### src/rtl/panel_input.sv
// rtl/panel_input.sv - front-panel input conditioning: synchronizers, debouncers, Go strobe

module panel_input_debounce #(
    parameter int W         = 1,
    parameter int DB_CYCLES = 1000000
) (
    input  logic         clk,
    input  logic         rst_n,
    input  logic [W-1:0] sync_q,
    input  logic [W-1:0] sync_next,
    output logic [W-1:0] stable
);
    localparam int            CW       = $clog2(DB_CYCLES);
    localparam logic [CW-1:0] CNT_LAST = CW'(DB_CYCLES - 1);

    logic [CW-1:0] cnt;
    logic          advance;

    // Count only while the synchronized value differs from stable and has not moved
    // since the previous sample; any bounce drops the count back to zero.
    assign advance = (sync_q != stable) && (sync_next == sync_q);

    always_ff @(posedge clk or negedge rst_n) begin
        if (!rst_n) begin
            stable <= '0;
            cnt    <= '0;
        end else if (advance) begin
            if (cnt == CNT_LAST) begin
                stable <= sync_q;
                cnt    <= '0;
            end else begin
                cnt <= cnt + CW'(1);
            end
        end else begin
            cnt <= '0;
        end
    end
endmodule

module panel_input #(
    parameter int DB_CYCLES     = 1000000,
    parameter int REPEAT_CYCLES = 0
) (
    input  logic       clk,
    input  logic       clr_n,
    input  logic       btn_go_raw,
    input  logic       btn_clr_raw,
    input  logic [2:0] sw_show_raw,
    input  logic [1:0] sw_hz_raw,
    input  logic [3:0] sw_probe_raw,
    output logic       go_level,
    output logic       go_pulse,
    output logic       clr_req,
    output logic [2:0] show,
    output logic [1:0] hz,
    output logic [3:0] probe,
    output logic       sw_changed
);
    // A period of 1 would strobe every cycle; the shortest legal repeat is 2.
    localparam bit            REP_ON   = (REPEAT_CYCLES > 0);
    localparam int            REP_EFF  = (REPEAT_CYCLES < 2) ? 2 : REPEAT_CYCLES;
    localparam int            RW       = $clog2(REP_EFF);
    localparam logic [RW-1:0] REP_LAST = RW'(REP_EFF - 1);

    typedef enum logic [1:0] {
        IDLE   = 2'd0,
        HELD   = 2'd1,
        REPEAT = 2'd2
    } go_state_t;

    logic [10:0]   raw_vec;
    logic [10:0]   sync1;
    logic [10:0]   sync2;
    logic [8:0]    sw_stable;
    logic [8:0]    sw_prev;
    go_state_t     state;
    go_state_t     state_next;
    logic [RW-1:0] rep_cnt;
    logic [RW-1:0] rep_cnt_next;

    assign raw_vec = {btn_go_raw, btn_clr_raw, sw_show_raw, sw_hz_raw, sw_probe_raw};

    always_ff @(posedge clk or negedge clr_n) begin
        if (!clr_n) begin
            sync1 <= '0;
            sync2 <= '0;
        end else begin
            sync1 <= raw_vec;
            sync2 <= sync1;
        end
    end

    panel_input_debounce #(.W(1), .DB_CYCLES(DB_CYCLES)) u_go_db (
        .clk       (clk),
        .rst_n     (clr_n),
        .sync_q    (sync2[10]),
        .sync_next (sync1[10]),
        .stable    (go_level)
    );

    panel_input_debounce #(.W(1), .DB_CYCLES(DB_CYCLES)) u_clr_db (
        .clk       (clk),
        .rst_n     (clr_n),
        .sync_q    (sync2[9]),
        .sync_next (sync1[9]),
        .stable    (clr_req)
    );

    // The nine switch bits debounce as one word so show/hz/probe can never split.
    panel_input_debounce #(.W(9), .DB_CYCLES(DB_CYCLES)) u_sw_db (
        .clk       (clk),
        .rst_n     (clr_n),
        .sync_q    (sync2[8:0]),
        .sync_next (sync1[8:0]),
        .stable    (sw_stable)
    );

    assign {show, hz, probe} = sw_stable;

    always_ff @(posedge clk or negedge clr_n) begin
        if (!clr_n) begin
            sw_prev    <= '0;
            sw_changed <= 1'b0;
        end else begin
            sw_prev    <= sw_stable;
            sw_changed <= (sw_stable != sw_prev);
        end
    end

    always_ff @(posedge clk or negedge clr_n) begin
        if (!clr_n) begin
            state   <= IDLE;
            rep_cnt <= '0;
        end else begin
            state   <= state_next;
            rep_cnt <= rep_cnt_next;
        end
    end

    // go_pulse is decoded from registered state only, so it rises with go_level itself.
    always_comb begin
        state_next   = state;
        rep_cnt_next = rep_cnt;
        go_pulse     = 1'b0;
        case (state)
            IDLE: begin
                if (go_level) begin
                    go_pulse     = 1'b1;
                    state_next   = HELD;
                    rep_cnt_next = '0;
                end
            end
            HELD, REPEAT: begin
                if (!go_level) begin
                    state_next   = IDLE;
                    rep_cnt_next = '0;
                end else if (REP_ON) begin
                    if (rep_cnt == REP_LAST) begin
                        go_pulse     = 1'b1;
                        state_next   = REPEAT;
                        rep_cnt_next = '0;
                    end else begin
                        rep_cnt_next = rep_cnt + RW'(1);
                    end
                end
            end
            default: begin
                state_next   = IDLE;
                rep_cnt_next = '0;
            end
        endcase
    end
endmodule

### config.mk
export PLATFORM = asap7
export DESIGN_NAME = panel_input
export DESIGN_NICKNAME = d
export VERILOG_FILES = /design/src/rtl/panel_input.sv
export SDC_FILE = /design/constraint.sdc
export NUM_CORES = 1
export LEC_CHECK = 0
export ABC_AREA = 1
export ABC_CLOCK_PERIOD_IN_PS = 760
export BUFFER_PORTS_ARGS = -buffer_cell BUFx3_ASAP7_75t_R
export CAP_MARGIN = 0
export CORE_MARGIN = 1
export CORE_UTILIZATION = 55
export CORNER = WC
export CTS_CLUSTER_SIZE = 10
export DETAILED_ROUTE_END_ITERATION = 16
export GPL_ROUTABILITY_DRIVEN = 0
export GPL_TIMING_DRIVEN = 0
export HOLD_SLACK_MARGIN = 5.0
export PLACE_DENSITY = 0.74
export SYNTH_ARGS = -nofsm -noshare
export SYNTH_HDL_FRONTEND = slang
export SYNTH_SLANG_ARGS = --single-unit
### constraint.sdc
# times in ps, capacitances in fF
create_clock -name clk -period 760 [get_ports clk]
set_input_delay 114 -clock clk [delete_from_list [all_inputs] [get_ports clk]]
set_output_delay 114 -clock clk [all_outputs]
set_load 3 [all_outputs]
; ---- After elaboration in Yosys (flattened, before gate mapping)
; Cells that the tools add are included.
[word_totals]
reg_bits = 105
in_bits = 13
ramBits = 0
latch_bits = 0
out_inout_bits = 13
mem_bits_ro = 0
memories = 0
word_cells = 48
[classes]
magnitude_cmp = 0
reduce_logical = 9
muxes = 11
n_shift = 0
n_bitwise = 0
n_addsub = 3
eq_ne = 14
div_mod_pow = 0
mul = 0
[ops]
columns = cell, count
row1 = $mux W20, 6
row2 = $add A20 B1 Y20 const B, 3
row3 = $eq A20 B20 Y1 const B, 3
row4 = $ne A9 B9 Y1, 2
row5 = $eq A9 B9 Y1, 1
row6 = $reduce_and A2 Y1, 4
row7 = $mux W2, 2
row8 = $pmux W2 S2, 1
row9 = $logic_and A1 B1 Y1, 3
row10 = $eq A1 B1 Y1, 2
row11 = $eq A2 B1 Y1 const B, 1
row12 = $eq A2 B2 Y1 const B, 1
row13 = $logic_not A2 Y1, 1
row14 = $mux W1, 2
row15 = $ne A1 B1 Y1, 2
row16 = $ne A2 B1 Y1 const B, 1
row17 = $ne A2 B2 Y1 const B, 1
row18 = $reduce_or A2 Y1, 1

; ---- Logic depth before layout (Yosys ltp)
; Gate-level depths: netlist of run 1.
[depth]
word_depth = 4
depth_mapped = 10
depth_no_buf = 9

; ---- By module
; Synthesis of run 1 repeated with hierarchy kept, for this count alone.
[hier_totals]
hier_cells = 585
hier_area_um2 = 87.261
[modules_own_cells]
columns = mod, cells_per_inst, area_each_um2, seq_area_each_um2, n_inst
row1 = panel_input_debounce (u_clr_db ...), 152, 20.733, 7.961, 2
row2 = panel_input_debounce (u_sw_db), 207, 29.962, 10.993, 1
row3 = panel_input, 74, 15.834, 12.510, 1

; ---- Worst setup path before layout of run 1
; OpenSTA, ideal clock, no wires.
[synth_path]
path_type = reg2reg
from = register sync2[8]
to = register u_sw_db.stable[3]
stages_incl_launch_ff = 10
period_less_slack_ps = 402.7
setup_slack_ps = 357.3
t_arrival_ps = 366.2
required_ps = 723.5
n_path_buf = 1
setup_ps = 36.5
cell_sequence = DFFASRHQNx1 -> XNOR2x1 -> NAND2x1 -> NOR2x1 -> INVx1 -> NOR2x2 -> NAND2x2 -> BUFx6f -> OAI21x1 -> NAND2x2
[synth_via]
elab_chain_len = 3
elab_cells_between_ends = 4
classes_between = 2 x eq/ne / 2 x reduce/logical
[synth_lines]
columns = element, line_no
row1 = "start, declared", 73  ; logic [10:0] sync2;
row2 = "start signal, assigned", 89  ; sync2 <= sync1;
row3 = $ne A9 B9 Y1 / $eq A9 B9 Y1 (equally long branches), 21  ; assign advance = (sync_q != stable) && (sync_next == sync_q);
row4 = $logic_and A1 B1 Y1 *, 21
row5 = $reduce_and A2 Y1 (no line) *, n/a
row6 = "end signal, assigned", 29  ; stable <= sync_q;
row7 = "end, declared", 11  ; output logic [W-1:0] stable
; Every way passes the cells marked *; elsewhere a longest branch is shown, timed or not.
; A chain may end at the register's enable or synchronous reset.

; ---- Final worst setup path of run 1
[layout_path]
from = register sync2[0]
to = register u_sw_db.stable[4]
; The elaborated chain is that of the path after synthesis.

==> impl_metrics.json, run 1 <==
{
  "routed_wl_mm": 1.23,
  "relSlewSlack_pct": 65.2,
  "ys_types": 35,
  "start_kind": "flip-flop",
  "worst_pin_slew_ps": 111,
  "antenna_left": 0,
  "hold_viol_final": 0,
  "wl_m3_um": 683,
  "cts_hold_buf": 10,
  "root_buffer": "BUFx4",
  "n_fill_cell": 770,
  "numPortBuffers": 25,
  "synth_area_leaders": "DFFASRHQNx1, NOR2x1, XOR2x2",
  "die_x_um": 14.5,
  "synth-simple-area-share_pct": 32.7,
  "ys_ff_latch": 104,
  "clockBufferDepth": 2,
  "clock-sinks": 104,
  "cts_resized": 0,
  "vias": 4852,
  "use_m4_pct": 2.41,
  "synth_area_per_cell_um2": 0.156,
  "period_needed_ps": 443,
  "m2_length_um": 435,
  "power_density_nw_per_um2": 1710,
  "track_usage_pct": 7.85,
  "grt_max_degree": 38,
  "cts_tree": "done",
  "grt_pass1_wl_mm": 2.17,
  "drive_gt1_share_pct": 24.6,
  "cts_max_level": 3,
  "coreArea_um2": 151,
  "drv_cap": 0,
  "crit_required_ps": 831,
  "vias_per_cell": 6.10,
  "overflow": 0,
  "holdWs_ps": 19.8,
  "yosys.area.top_type": "DFFASRHQNx1",
  "initial_utilization_pct": 56.7,
  "endpoint_kind": "flip-flop",
  "crit_type": "reg -> reg",
  "dpl.hpwl_um": 947,
  "synth_comb_area_leader": "simple AND/OR/NAND/NOR gates",
  "top_usage_layer": "M3",
  "crit_fanout": 10,
  "most-common-layout-cells": "DFFASRHQNx1, TIEHIx1, INVx1, NOR2x1, NAND2x1",
  "yosysTopAreaCellShare_pct": 46.1,
  "clk_pin_slew_worst_paths_ps": 46,
  "arrival_ps": 514,
  "multi_input_area_um2": 40.5,
  "rsz0062_at_grt": "no",
  "finClkSkew_ps": 7.94,
  "wl_per_cell_um": 1.54,
  "drcViolationCount": 0,
  "finalCritPeriodShare_pct": 58.3,
  "power.leakage_nw": 951,
  "gr-usage-m2_pct": 16.7,
  "setup_viol": 0,
  "cts_buffers": 9,
  "hp-class": "in -> async",
  "final-seq-area_um2": 39.4,
  "synth_xor_area_share_pct": 8.06,
  "synth_compound_area_share_pct": 6.66,
  "netlist_area_um2": 85.5,
  "grt_use_m3_pct": 17.2,
  "setup_tns_ps": 0,
  "irDropWorstVdd_v": 0.000911,
  "num_rows": 45,
  "nNetsFinal": 714,
  "die_h_um": 14.5,
  "diodes": 0,
  "seq_area_frac_synth_pct": 46.1,
  "io_pins": 26,
  "worstSkewPairLatency_ps": 100,
  "dr_wl_m4_um": 85,
  "postCtsSetupBuffers": 0,
  "status": "completed",
  "timing.final.max_slew_violations": 0,
  "ys.warnings.count": 1,
  "fmax_mhz": 2260,
  "area_delta_synth_final_pct": 14.7,
  "grt_pass1_vias": 4842,
  "fp.dieArea_um2": 209,
  "drt_iter0_drc": 70,
  "syn-instance-count": 549,
  "synth_fa_ha_area_share_pct": 0,
  "drtPass1Iterations": 2
}
-- cells by family after synthesis --
kind of cell,Yosys count
AO/OA/AOI/OAI,53
XOR/XNOR,42
buffers and inverters,105
flip-flops,104
other,1
AND/OR/NAND/NOR,244
-- path summary, 6_finish.rpt --
path | from | to | slack (ps) | cells after the start
worst min register to register | sync1[7] | sync2[7] | 74 | 1
worst max-delay path | sync2[0] | u_sw_db.stable[4] | 317 | 9
min in group clk | sw_probe_raw[3] | sync1[3] | 31 | 2
worst min-delay path | clr_n | u_clr_db.stable | 20 | 1
max in group asynchronous | clr_n | sw_prev[7] | 585 | 3
worst max register to register | sync2[0] | u_sw_db.stable[4] | 317 | 9
-- registers in the layout, indices dropped and copies added, names as in the netlist, 9 cells and up --
signal          count
sync1              11
u_clr_db.cnt       20
u_sw_db.stable      9
u_go_db.cnt        20
sync2              11
u_sw_db.cnt        20
sw_prev             9
-- stage by stage --
step	power (W)	std cells	area (µm²)	util [%]	setup WS, ps
3_3_place_gp	0.0000979	767	94.9	62.9	328
2_1_floorplan	0.0000934	652	90.0	-	357
5_1_grt	0.000174	796	98.1	65.0	303
4_1_cts	0.000169	795	98.0	64.9	315
3_5_place_dp	0.0000990	769	95.5	63.3	322
6_report	0.000168	796	98.1	65.0	317
-- area by class of cell --
| class | count | area share (%) |
|---|---|---|
| Multi-Input combinational cell | 339 | 41.3 |
| Sequential cell | 104 | 40.2 |
| Inverter | 100 | 4.74 |
| Tie cell | 104 | 4.64 |
| Timing Repair Buffer | 38 | 3.73 |
| Tap cell | 90 | 2.68 |
| Clock buffer | 10 | 1.14 |
| Buffer | 5 | 0.907 |
| Clock inverter | 6 | 0.639 |
-- critical path, stage by stage, from the launching register on --
cell and delay [ps]:
DFFASRHQNx1 136, XNOR2x1 49, NAND2x1 25, NOR2x1 30, INVx1 27, NOR2x2 33
NAND2x2 26, BUFx6f 39, OAI21x1 24, NAND2x2 23
-- power by group --
group | leakage, nW | internal (W) | switching (W)
registers | 203 | 0.0000768 | 0.00000211
logic | 718 | 0.00000623 | 0.0000111
clock network | 30.1 | 0.0000254 | 0.0000450
total | 951 | 0.000108 | 0.0000582
-- per-layer routing --
metal,vias to the layer above,share of wire (%)
M1,1885,-
M2,2772,35
M3,167,56
M4,28,6.9
M5,0,2.0
M6,0,0
M7,-,0
-- cells in the mapped netlist (all sizes together) --
master / instances
XOR2: 31
OA21: 7
XNOR2: 11
NOR2: 63
AOI21: 16
AND2: 19
BUF: 5
NOR3: 11
INV: 100
AOI211: 1
OAI21: 14
AND3: 46
NAND2: 60
NAND3: 26
AO21: 15
OR3: 5
AND4: 10
OR2: 3
TIEHI: 1
OR5: 1
DFFASRHQN: 104
No activity file was read; power rests on OpenSTA's default activity.
==> inputs of run 2 (changes only) <==
--- a/config.mk
+++ b/config.mk
@@ -6,7 +6,7 @@
 export NUM_CORES = 1
 export LEC_CHECK = 0
 export ABC_AREA = 1
-export ABC_CLOCK_PERIOD_IN_PS = 760
+export ABC_CLOCK_PERIOD_IN_PS = 405
 export BUFFER_PORTS_ARGS = -buffer_cell BUFx3_ASAP7_75t_R
 export CAP_MARGIN = 0
 export CORE_MARGIN = 1
@@ -17,7 +17,7 @@
 export GPL_ROUTABILITY_DRIVEN = 0
 export GPL_TIMING_DRIVEN = 0
 export HOLD_SLACK_MARGIN = 5.0
-export PLACE_DENSITY = 0.74
+export PLACE_DENSITY = 0.77
 export SYNTH_ARGS = -nofsm -noshare
 export SYNTH_HDL_FRONTEND = slang
 export SYNTH_SLANG_ARGS = --single-unit
==> constraint.sdc (replaced) <==
# times in ps, capacitances in fF
create_clock -name clk -period 405 [get_ports clk]
set_input_delay 60.75 -clock clk [delete_from_list [all_inputs] [get_ports clk]]
set_output_delay 60.75 -clock clk [all_outputs]
set_load 3 [all_outputs]
==> impl_metrics.json, run 2 (same netlist as run 1, synthesis figures left out) <==
{
  "status": "complete, but fails checks",
  "violations": "negative setup slack",
  "diodes": 0,
  "clk_pin_slew_worst_paths_ps": 52,
  "track_usage_pct": 8.17,
  "nNetsFinal": 791,
  "die_x_um": 14.5,
  "antenna_left": 0,
  "num_rows": 45,
  "wl_per_cell_um": 1.54,
  "endpoint_kind": "flip-flop",
  "post-route-cell-area_um2": 107,
  "crit_fanout": 10,
  "hold_viol_final": 0,
  "start_kind": "flip-flop",
  "routed_wl_mm": 1.34,
  "area_delta_synth_final_pct": 24.9,
  "crit_type": "reg -> reg",
  "dp_cells": 769,
  "coreArea_um2": 151,
  "overflow": 0,
  "arrival_ps": 502,
  "worstSkewPairLatency_ps": 101,
  "grt_max_degree": 49,
  "drive_gt1_share_pct": 33.5,
  "vias_per_cell": 5.97,
  "hp-class": "in -> async",
  "period_needed_ps": 429,
  "drcViolationCount": 0,
  "slowest_stage": "DFFASRHQNx1",
  "timing.final.max_slew_violations": 0,
  "io_pins": 26,
  "wl_m3_um": 731,
  "vias": 5209,
  "top_layer_used": "M5",
  "irDropWorstVdd_v": 0.00142,
  "relSlewSlack_pct": 42.0,
  "finalNonFillerCells": 873,
  "drv_cap": 0,
  "rsz0062_at_grt": "yes",
  "dr_wl_m4_um": 88,
  "clock-sinks": 104,
  "cts_max_level": 3,
  "drt_iter0_drc": 140,
  "numPortBuffers": 25,
  "grt_pass1_vias": 4993,
  "drtPass1Iterations": 4,
  "grt_pass1_wl_mm": 2.26,
  "layout_setup_ws_ps": -23.5,
  "finClkSkew_ps": 9.24,
  "most-common-layout-cells": "DFFASRHQNx1, TIEHIx1, INVx1, BUFx2, NOR2x1",
  "die_h_um": 14.5,
  "m2_length_um": 490,
  "worst_pin_slew_ps": 185,
  "power.leakage_nw": 1100,
  "worstPathCellList": "BUFx3 > XOR2x1 > NOR2x1 > NAND2x1 > NOR3x1 > NOR2x2 > BUFx12f > AND3x4",
  "cts_tree": "done",
  "fp.dieArea_um2": 209,
  "clockBufferDepth": 2,
  "root_buffer": "BUFx4",
  "dp_slack_ps": -36.3,
  "cts_buffers": 9,
  "largestRegisters": "u_clr_db.cnt (20), u_go_db.cnt (20), u_sw_db.cnt (20)",
  "total_power_w": 0.000326,
  "dpl.hpwl_um": 916,
  "initial_utilization_pct": 56.7,
  "power_density_nw_per_um2": 3050,
  "crit_required_ps": 479,
  "place_area_um2": 95.6,
  "finalCritPeriodShare_pct": 106,
  "crit_path_max_incr_delay_ps": 126,
  "setup_viol": 18,
  "fmax_mhz": 2330
}
==> run 2: layer usage <==
metal  global-route usage [%]  up-vias
M1                          -     2031
M2                       17.9     2941
M3                       17.7      207
M4                       1.70       30
M5                       2.51        0
M6                          0        0
M7                          0        -
==> run 2: timing repair <==
| action | CTS | global route |
|---|---|---|
| hold buffers | 36 | 0 |
| setup buffers | 24 | 26 |
| resized for setup | 14 | 11 |
| pin swaps | 20 | 24 |
| endpoints found under the setup margin | 43 | 44 |
| endpoints found under the hold margin | 38 | 0 |
| cloned | 2 | 0 |
==> run 2: worst max-delay path, delay by kind of cell (launching register included) <==
kind,cells,cell delay [ps]
and+or+nand+nor,5,153
DFF,1,126
buffers and inverters,2,86
xor gates and xnor gates,1,32
==> run 2: through the flow <==
stage               hold WS (ps)  utilization, %  setup TNS [ps]
floorplan                   32.5               -               0
global placement            65.4            62.9            -409
detailed placement          65.4            63.4            -568
CTS                         21.4            69.2            -245
global route                17.5            70.8            -632
finish                      23.6            70.8            -302
==> run 2: layout make-up <==
class | count | area [µm²]
fillers | 690 | 44.0
multi-input cells | 340 | 41.8
flip-flops and latches | 104 | 39.4
repair buffers | 114 | 10.0
inverters | 100 | 4.90
tie cells | 104 | 4.55
well taps | 90 | 2.62
clock inverters | 7 | 1.69
clock buffers | 9 | 0.919
plain buffers | 5 | 0.889
==> run 2: where the power goes <==
| group | switching [W] | total [W] | leakage (nW) | internal (W) |
|---|---|---|---|---|
| Clock | 0.0000922 | 0.000136 | 29.7 | 0.0000436 |
| Combinational | 0.0000239 | 0.0000420 | 871 | 0.0000172 |
| Sequential | 0.00000348 | 0.000148 | 203 | 0.000144 |
==> run 2: final timing paths <==
kind	startpoint	endpoint	slack, ps	cells past startpoint
setup / recovery	sync2[3]	u_sw_db.cnt[5]	-24	8
hold / removal	clr_n	sync2[9]	24	4
setup reg to reg	sync2[3]	u_sw_db.cnt[5]	-24	8
hold reg to reg	sync1[9]	sync2[9]	69	1
max in group asynchronous	clr_n	u_clr_db.cnt[16]	287	4
min in group clk	sw_show_raw[2]	sync1[8]	27	4
